$ cat config.mk
export PLATFORM = asap7
export DESIGN_NAME = qpsk_mod
export DESIGN_NICKNAME = d
export VERILOG_FILES = /design/src/rtl/qpsk_mod.sv
export SDC_FILE = /design/constraint.sdc
export NUM_CORES = 1
export LEC_CHECK = 0
export BUFFER_PORTS_ARGS = -buffer_cell BUFx4_ASAP7_75t_R
export CORE_MARGIN = 1.5
export CORE_UTILIZATION = 41
export CORNER = TC
export DETAILED_ROUTE_END_ITERATION = 16
export PLACE_DENSITY = 0.77
export SLEW_MARGIN = 10
export SYNTH_ARGS = -nofsm -noshare
export SYNTH_HDL_FRONTEND = slang
export SYNTH_SLANG_ARGS = --single-unit
$ cat constraint.sdc
# times in ps, capacitances in fF
create_clock -name clk -period 240 [get_ports clk]
set_input_delay 48 -clock clk [delete_from_list [all_inputs] [get_ports clk]]
set_output_delay 48 -clock clk [all_outputs]
set_load 5 [all_outputs]
$ cat src/rtl/qpsk_mod.sv
// ============================================================================
// Module   : qpsk_mod
// Purpose  : Serial-bit to QPSK symbol mapper with ready/valid handshakes on
//            both sides; two bits (b0 -> I, b1 -> Q) form one Q1.15 symbol.
// Option   : define QPSK_MOD_BLOCK_CNT_EN to enable the per-block symbol
//            counter that drives last_out; otherwise last_out is tied to 0.
// Revision : 1.0 - initial release
// ============================================================================
`default_nettype none

module qpsk_mod #(
    parameter logic signed [15:0] AMP         = 16'sd23170,
    parameter int                 SYM_PER_BLK = 96
) (
    input  logic        clk,
    input  logic        resetN,
    input  logic        data_in,
    input  logic        valid_in,
    output logic        ready_out,
    output logic [15:0] I_out,
    output logic [15:0] Q_out,
    output logic        valid_out,
    input  logic        ready_in,
    output logic        last_out
);

    localparam logic [0:0]  WAIT_I = 1'b0;
    localparam logic [0:0]  WAIT_Q = 1'b1;

    localparam logic [15:0] AMP_POS = AMP;
    localparam logic [15:0] AMP_NEG = -AMP;

    logic [0:0]  state_q, state_d;
    logic        b0_q, b0_d;
    logic        valid_q, valid_d;
    logic [15:0] i_q, i_d;
    logic [15:0] q_q, q_d;

    logic        ready_w;
    logic        in_xfer_w;
    logic        out_xfer_w;
    logic        b1_xfer_w;

    assign in_xfer_w  = valid_in && ready_w;
    assign out_xfer_w = valid_q && ready_in;
    assign b1_xfer_w  = in_xfer_w && (state_q == WAIT_Q);

    // ------------------------------------------------------------------
    // FSM: state register
    // ------------------------------------------------------------------
    always_ff @(posedge clk or negedge resetN) begin
        if (!resetN) begin
            state_q <= WAIT_I;
        end else begin
            state_q <= state_d;
        end
    end

    // ------------------------------------------------------------------
    // FSM: next-state logic
    // ------------------------------------------------------------------
    always_comb begin
        state_d = state_q;
        case (state_q)
            WAIT_I: if (in_xfer_w) state_d = WAIT_Q;
            WAIT_Q: if (in_xfer_w) state_d = WAIT_I;
            default: state_d = WAIT_I;
        endcase
    end

    // ------------------------------------------------------------------
    // FSM: outputs. The second bit may only enter once the output slot is
    // free or being drained this cycle, so a held symbol is never lost.
    // ------------------------------------------------------------------
    always_comb begin
        ready_w = 1'b0;
        if (resetN) begin
            case (state_q)
                WAIT_I:  ready_w = 1'b1;
                WAIT_Q:  ready_w = !valid_q || ready_in;
                default: ready_w = 1'b0;
            endcase
        end
    end

    assign ready_out = ready_w;

    // ------------------------------------------------------------------
    // Symbol datapath
    // ------------------------------------------------------------------
    always_comb begin
        b0_d    = b0_q;
        valid_d = valid_q;
        i_d     = i_q;
        q_d     = q_q;

        if (in_xfer_w && (state_q == WAIT_I)) begin
            b0_d = data_in;
        end

        if (b1_xfer_w) begin
            i_d     = b0_q    ? AMP_NEG : AMP_POS;
            q_d     = data_in ? AMP_NEG : AMP_POS;
            valid_d = 1'b1;
        end else if (out_xfer_w) begin
            valid_d = 1'b0;
        end
    end

    always_ff @(posedge clk or negedge resetN) begin
        if (!resetN) begin
            b0_q    <= 1'b0;
            valid_q <= 1'b0;
            i_q     <= 16'd0;
            q_q     <= 16'd0;
        end else begin
            b0_q    <= b0_d;
            valid_q <= valid_d;
            i_q     <= i_d;
            q_q     <= q_d;
        end
    end

    assign I_out     = i_q;
    assign Q_out     = q_q;
    assign valid_out = valid_q;

`ifdef QPSK_MOD_BLOCK_CNT_EN
    localparam int               CNT_W    = (SYM_PER_BLK > 1) ? $clog2(SYM_PER_BLK) : 1;
    localparam logic [CNT_W-1:0] CNT_LAST = CNT_W'(SYM_PER_BLK - 1);

    logic [CNT_W-1:0] cnt_q, cnt_d;
    logic             last_q, last_d;

    // Counter indexes the symbol being formed; last tags it as it is loaded.
    always_comb begin
        cnt_d  = cnt_q;
        last_d = last_q;
        if (b1_xfer_w) begin
            last_d = (cnt_q == CNT_LAST);
            cnt_d  = (cnt_q == CNT_LAST) ? '0 : cnt_q + 1'b1;
        end
    end

    always_ff @(posedge clk or negedge resetN) begin
        if (!resetN) begin
            cnt_q  <= '0;
            last_q <= 1'b0;
        end else begin
            cnt_q  <= cnt_d;
            last_q <= last_d;
        end
    end

    assign last_out = last_q;
`else
    assign last_out = 1'b0;
`endif

endmodule

`default_nettype wire

==> out/metrics.yaml, run 1 <==
status: "complete, no violations"
io_buffers: 36
die_w_um: 7.19
remaining_drc_errors: 0
gr-usage-m2_pct: 7.91
dp_cells: 109
worst_slew_pin_slew_ps: 56.8
busiest_layer: "M2"
end_kind: "primary output"
nFillCells: 106
max_freq_mhz: 4370
setup.worst_path.end: "ready_out"
drv_slew: 0
yosys.area.top_type: "DFFASRHQNx1"
drive_gt1_share_pct: 59.5
hold_slack_ps: 9.87
synthTopCellsByArea: "DFFASRHQNx1, BUFx2, AO21x1, INVx1, AOI21x1"
crit_path_start_kind: "register"
startpoint: "valid_out"
path_max_fanout: 2
cts_tree: "built"
synthesis.area_um2: 7.20
synth_comb_area_leader: "buffers and inverters"
die_area_um2: 51.7
initial_utilization_pct: 42.8
utilization_pct: 62.3
setup_viol_count_final: 0
die_h_um: 7.19
yosys_warnings: 1
grt_first_pass_wirelength_um: 246
hold_buffers: 0
multi_input_area_um2: 1.72
cp.arrival_ps: 181
total_power_w: 0.000326
synthFlopType: "DFFASRHQNx1"
slew_headroom_pct: 82.2
seq_area_frac_synth_pct: 42.1
skew_ps: 1.78
critical_path_class: "reg -> out"
post-route-min-period_ps: 229
viasPerCell: 4.42
worstPathRequired_ps: 192
via_count: 504
final_cells: 114
min_path_type: "in -> async"
wirelength_um: 163
synth_fa_ha_area_share_pct: 0
syn_inst: 62
antenna_cells: 0
m3_length_um: 71
timing.rr.start: "valid_out"
wire_per_inst_um: 1.43
cts_buffers: 3
coreArea_um2: 16.8
ys_types: 17
cts.sinks: 8
ant_nets: 0
grt_use_m4_pct: 1.96
gp_congestion: 0.504
clk_pin_slew_ps: 15
timing.rr.end: "Q_out[13]"
area_growth_syn_to_layout_pct: 45.7
p_leak_nw: 8.54
nets: 91
regArea_um2: 3.03
num_io_pins: 40
synth_compound_area_share_pct: 13.0
power_density_nw_per_um2: 31100
clock_latency_ps: 37
grt_usage_pct: 3.97
yosys.area_share.simple_pct: 10.9
r2r_slack_ps: 43
synth_top_cell_area_share_pct: 42.1
dr.pass1.iters: 2
ys_seq_elements: 8
wl_m4_um: 21
grt_pass1_vias: 509
worst_ir_drop_vdd_v: 0.00796
reg2reg_depth: 4
avgSynthCellArea_um2: 0.116
root_buffer: "BUFx2"
cts.path.max_buffers: 2
synth.most_common_cell: "BUFx2"
grt_max_degree: 13
drt_iter0_markers: 14
cap_viol_max_count: 0
grtUsagem3_pct: 7.46
ys_top_cells_by_count: "BUFx2, DFFASRHQNx1, INVx1, AO21x1"
fin_crit_sh_pct: 95.4
synth_xor_area_share_pct: 0
ys_async_sr_fraction_pct: 100
num_rows: 15
wl_m2_um: 59
rsz0062_at_grt: "no"
grt.overflow.total: 0
cts_resized: 0
hold_viol_final: 0
htreeDepth: 1
place_hpwl_um: 147
finalSetupTns_ps: 0
report_power, final:
group | total, W | internal, W | switching (W)
Sequential | 0.0000591 | 0.0000524 | 0.00000661
Combinational | 0.000241 | 0.0000968 | 0.000144
Clock | 0.0000257 | 0.0000128 | 0.0000129
Total | 0.000326 | 0.000162 | 0.000164
worst max-delay path: stages (launching register included):
cell,delay (ps)
DFFASRHQNx1,62
OR3x1,32
AND2x2,19
BUFx4,30
how the worst min path moves through the flow:
stage	from	to	slack [ps]	depth (start not counted)
after global placement	resetN	b0_q	51	1
final	resetN	Q_out[1]	10	1
after detailed placement	resetN	Q_out[1]	51	1
after floorplan	resetN	I_out[13]	27	0
after CTS	resetN	b0_q	9	1
after global routing	resetN	Q_out[13]	8	1
kinds of logic after synthesis:
group,after synthesis
flops,8
buf+inv,35
compound gates,9
other cells,2
simple gates,8
repair_timing:
| action | in CTS | in global routing |
|---|---|---|
| pin swaps | 0 | 0 |
| setup endpoints to repair | 1 | 1 |
| setup buffers | 1 | 1 |
stage by stage:
step / setup WS, ps / cell area (um2)
after floorplan: 40.3 / 7.60
after global placement: 40.8 / 10.1
after detailed placement: 39.9 / 10.1
after CTS: 1.54 / 10.4
after global routing: 3.08 / 10.5
final: 11.1 / 10.5
cell type report:
type                       instances  share of cell area, %
sequential                         8                   28.9
tap                               30                   8.33
tie                               11                   4.58
timing repair buffer              38                   36.7
inverter                           7                   3.06
multi-input combinational         17                   16.4
clock buffer                       3                   2.08
routing by layer:
layer / vias up / part of all wire [%]
M5: 0 / 6.1
M7: - / 0
M3: 50 / 44
M2: 238 / 36
M4: 20 / 13
M6: 0 / 0
M1: 196 / -
cell usage in the layout, fill, tap and decap left out, drive strengths merged:
cell type	instances
AND2	2
AND3	3
AO21	5
AOI21	2
BUF	41
DFFASRHQN	8
INV	7
NAND2	1
NOR2	1
OA211	1
OAI21	1
OR3	1
TIEHI	8
TIELO	3
state kept, by name (all words and copies together) (netlist names):
register	cells
Q_out	3
I_out	2
b0_q	1
state_q	1
valid_out	1
Note: power is estimated with default switching activity, not from simulation.
==> inputs of run 2 (changes only) <==
- CORE_UTILIZATION: 41 -> 43
- CTS_BUF_LIST: unset -> BUFx4_ASAP7_75t_R
- PLACE_DENSITY: 0.77 -> 0.8
==> run 2 against run 1 <==
Against the previous run: count of clock-buffer cells in the layout unchanged; clock skew decreased by 0.66 ps; fmax decreased by 1.4%; die area decreased by 2.7%; sequential share of layout area decreased by 0.16 points; total power increased by 3.0%; largest cell class unchanged; combinational power about the same; global-route usage increased by 0.14 points; first-iteration DRC count increased by 100%.
==> out/metrics.yaml, run 2 (same netlist as run 1, synthesis figures left out) <==
skew_ps: 1.11  # -0.665 ps
combPwrFrac_pct: 71.7  # -2.3 points
fin_crit_sh_pct: 96.7  # +1.3 points
grt.overflow.total: 0  # unchanged
root_buffer: "BUFx4"
htreeDepth: 1  # unchanged
nFillCells: 84  # -21%
largest_reg_flops: 3  # unchanged
worst_slew_pin_slew_ps: 56.6  # -0.196 ps
wl_m2_um: 50  # -15%
cp.arrival_ps: 184  # +3 ps
max_freq_mhz: 4310  # -1.4%
slew_headroom_pct: 82.3  # about the same
coreArea_um2: 15.3  # -9.1%
end_kind: "primary output"
clkPwrFrac_pct: 10.6  # +2.7 points
post-route-min-period_ps: 232  # +3.15 ps
remaining_drc_errors: 0  # unchanged
p_leak_nw: 8.74  # +2.3%
io_buffers: 36  # unchanged
m3_length_um: 75  # +5.6%
grt_pass1_vias: 507  # -0.39%
die_w_um: 7.09  # -1.4%
power_density_nw_per_um2: 31800  # +2.5%
area_growth_syn_to_layout_pct: 46.5
switching_share_pct: 48.8  # -1.5 points
layout_common_cells: "BUFx4, DFFASRHQNx1, TIEHIx1, INVx1"
hold_buffers: 0  # unchanged
ant_nets: 0  # unchanged
rsz0062_at_grt: "no"
gp_congestion: 0.538  # +6.9%
viasPerCell: 4.75  # +7.4%
status: "complete, no violations"
worst_ir_drop_vdd_v: 0.00743  # -6.6%
total_power_w: 0.000336  # +3.0%
path_max_fanout: 2  # unchanged
grt_max_degree: 13  # unchanged
grt_first_pass_wirelength_um: 246  # unchanged
switchingPower_w: 0.000164  # about the same
num_rows: 14  # -1
num_io_pins: 40  # unchanged
cts.sinks: 8  # unchanged
hold_slack_ps: 2.57  # -7.30 ps
grt_usage_pct: 4.11  # +0.14 points
via_count: 532  # +5.6%
initial_utilization_pct: 47.1  # +4.3 points
finalSetupTns_ps: 0  # unchanged
critical_path_class: "reg -> out"
crit_path_start_kind: "register"
setup_viol_count_final: 0  # unchanged
wl_m4_um: 24  # +14%
drive_gt1_share_pct: 60.7  # +1.2 points
cts_tree: "built"
hold_viol_final: 0  # unchanged
die_h_um: 7.09  # -1.4%
clk_pin_slew_ps: 13  # -3 ps
die_area_um2: 50.3  # -2.7%
drv_slew: 0  # unchanged
wire_per_inst_um: 1.47  # +3.0%
wirelength_um: 165  # +1.2%
worstPathRequired_ps: 192  # about the same
min_path_type: "in -> async"
stdcell_area_um2: 10.6  # +0.56%
placed_area_um2: 10.0  # -0.58%
p_int_w: 0.000172  # +6.2%
cap_viol_max_count: 0  # unchanged
drt_iter0_markers: 28  # +14
antenna_cells: 0  # unchanged
place_hpwl_um: 147  # about the same
cts.path.max_buffers: 2  # unchanged
sequentialPowerShare_pct: 17.7  # -0.4 points
final_common_cell: "BUFx4"
clock_latency_ps: 46  # +9 ps
dr.pass1.iters: 2  # unchanged
cts_buffers: 3  # unchanged
nets: 91  # unchanged
run 2: changes by cell type in the layout (fill, tap and decap cells not counted):
cell / previous run / this run
BUFx2: 3 / 0
BUFx4: 36 / 38
BUFx4f: 0 / 1
INVx1: 6 / 5
INVx2: 1 / 2
run 2: final cells by class:
cell class	instances	area [um2]	area share (%)
inverter	7	0.335	3.18
multi-input combinational	17	1.72	16.3
tie	11	0.481	4.56
clock buffer	3	0.306	2.90
timing repair buffer	38	3.86	36.6
sequential	8	3.03	28.7
tap	28	0.816	7.73
run 2: worst max-delay path, stage by stage, from the launching register on:
cell and delay, ps:
DFFASRHQNx1 62, OR3x1 32, AND2x2 21, BUFx4f 21
run 2: per-layer routing:
metal	up-vias	track usage [%]	share of wire, %
M1	196	-	-
M2	258	6.92	30
M3	53	7.56	45
M4	25	3.16	15
M5	0	2.80	9.1
M6	0	0	0
M7	-	0	0
run 2: path summary, 6_finish.rpt:
path / startpoint / to / slack [ps] / cells past startpoint
max reg2reg: valid_out / Q_out[13] / 45 / 4
max: state_q / ready_out / 8 / 3
min reg2reg: Q_out[14] / Q_out[14] / 58 / 1
max in group asynchronous: resetN / Q_out[14] / 225 / 1
min in group clk: ready_in / valid_out / 19 / 2
min: resetN / state_q / 3 / 1
run 2: repair_timing:
| action | in CTS | in global routing |
|---|---|---|
| pin swaps | 0 | 1 |
| setup buffers | 2 | 0 |
| endpoints found under the setup margin | 1 | 10 |
| resized for setup | 0 | 2 |
run 2: power groups by stage:
stage / registers (W) / clock network, W / logic [W]
after CTS: 0.0000592 / 0.0000355 / 0.000244
final: 0.0000595 / 0.0000355 / 0.000241
after floorplan: 0.0000600 / 0 / 0.000183
after detailed placement: 0.0000610 / 0 / 0.000240
after global routing: 0.0000601 / 0.0000381 / 0.000249
after global placement: 0.0000609 / 0 / 0.000238
run 2: metrics by stage:
stage | setup WS, ps | instances | util [%]
6_report | 7.97 | 112 | 69.0
5_1_grt | 2.18 | 112 | 69.0
4_1_cts | 0.499 | 112 | 68.8
3_5_place_dp | 38.9 | 107 | 65.6
3_3_place_gp | 41.5 | 107 | 65.6
2_1_floorplan | 40.3 | 71 | -
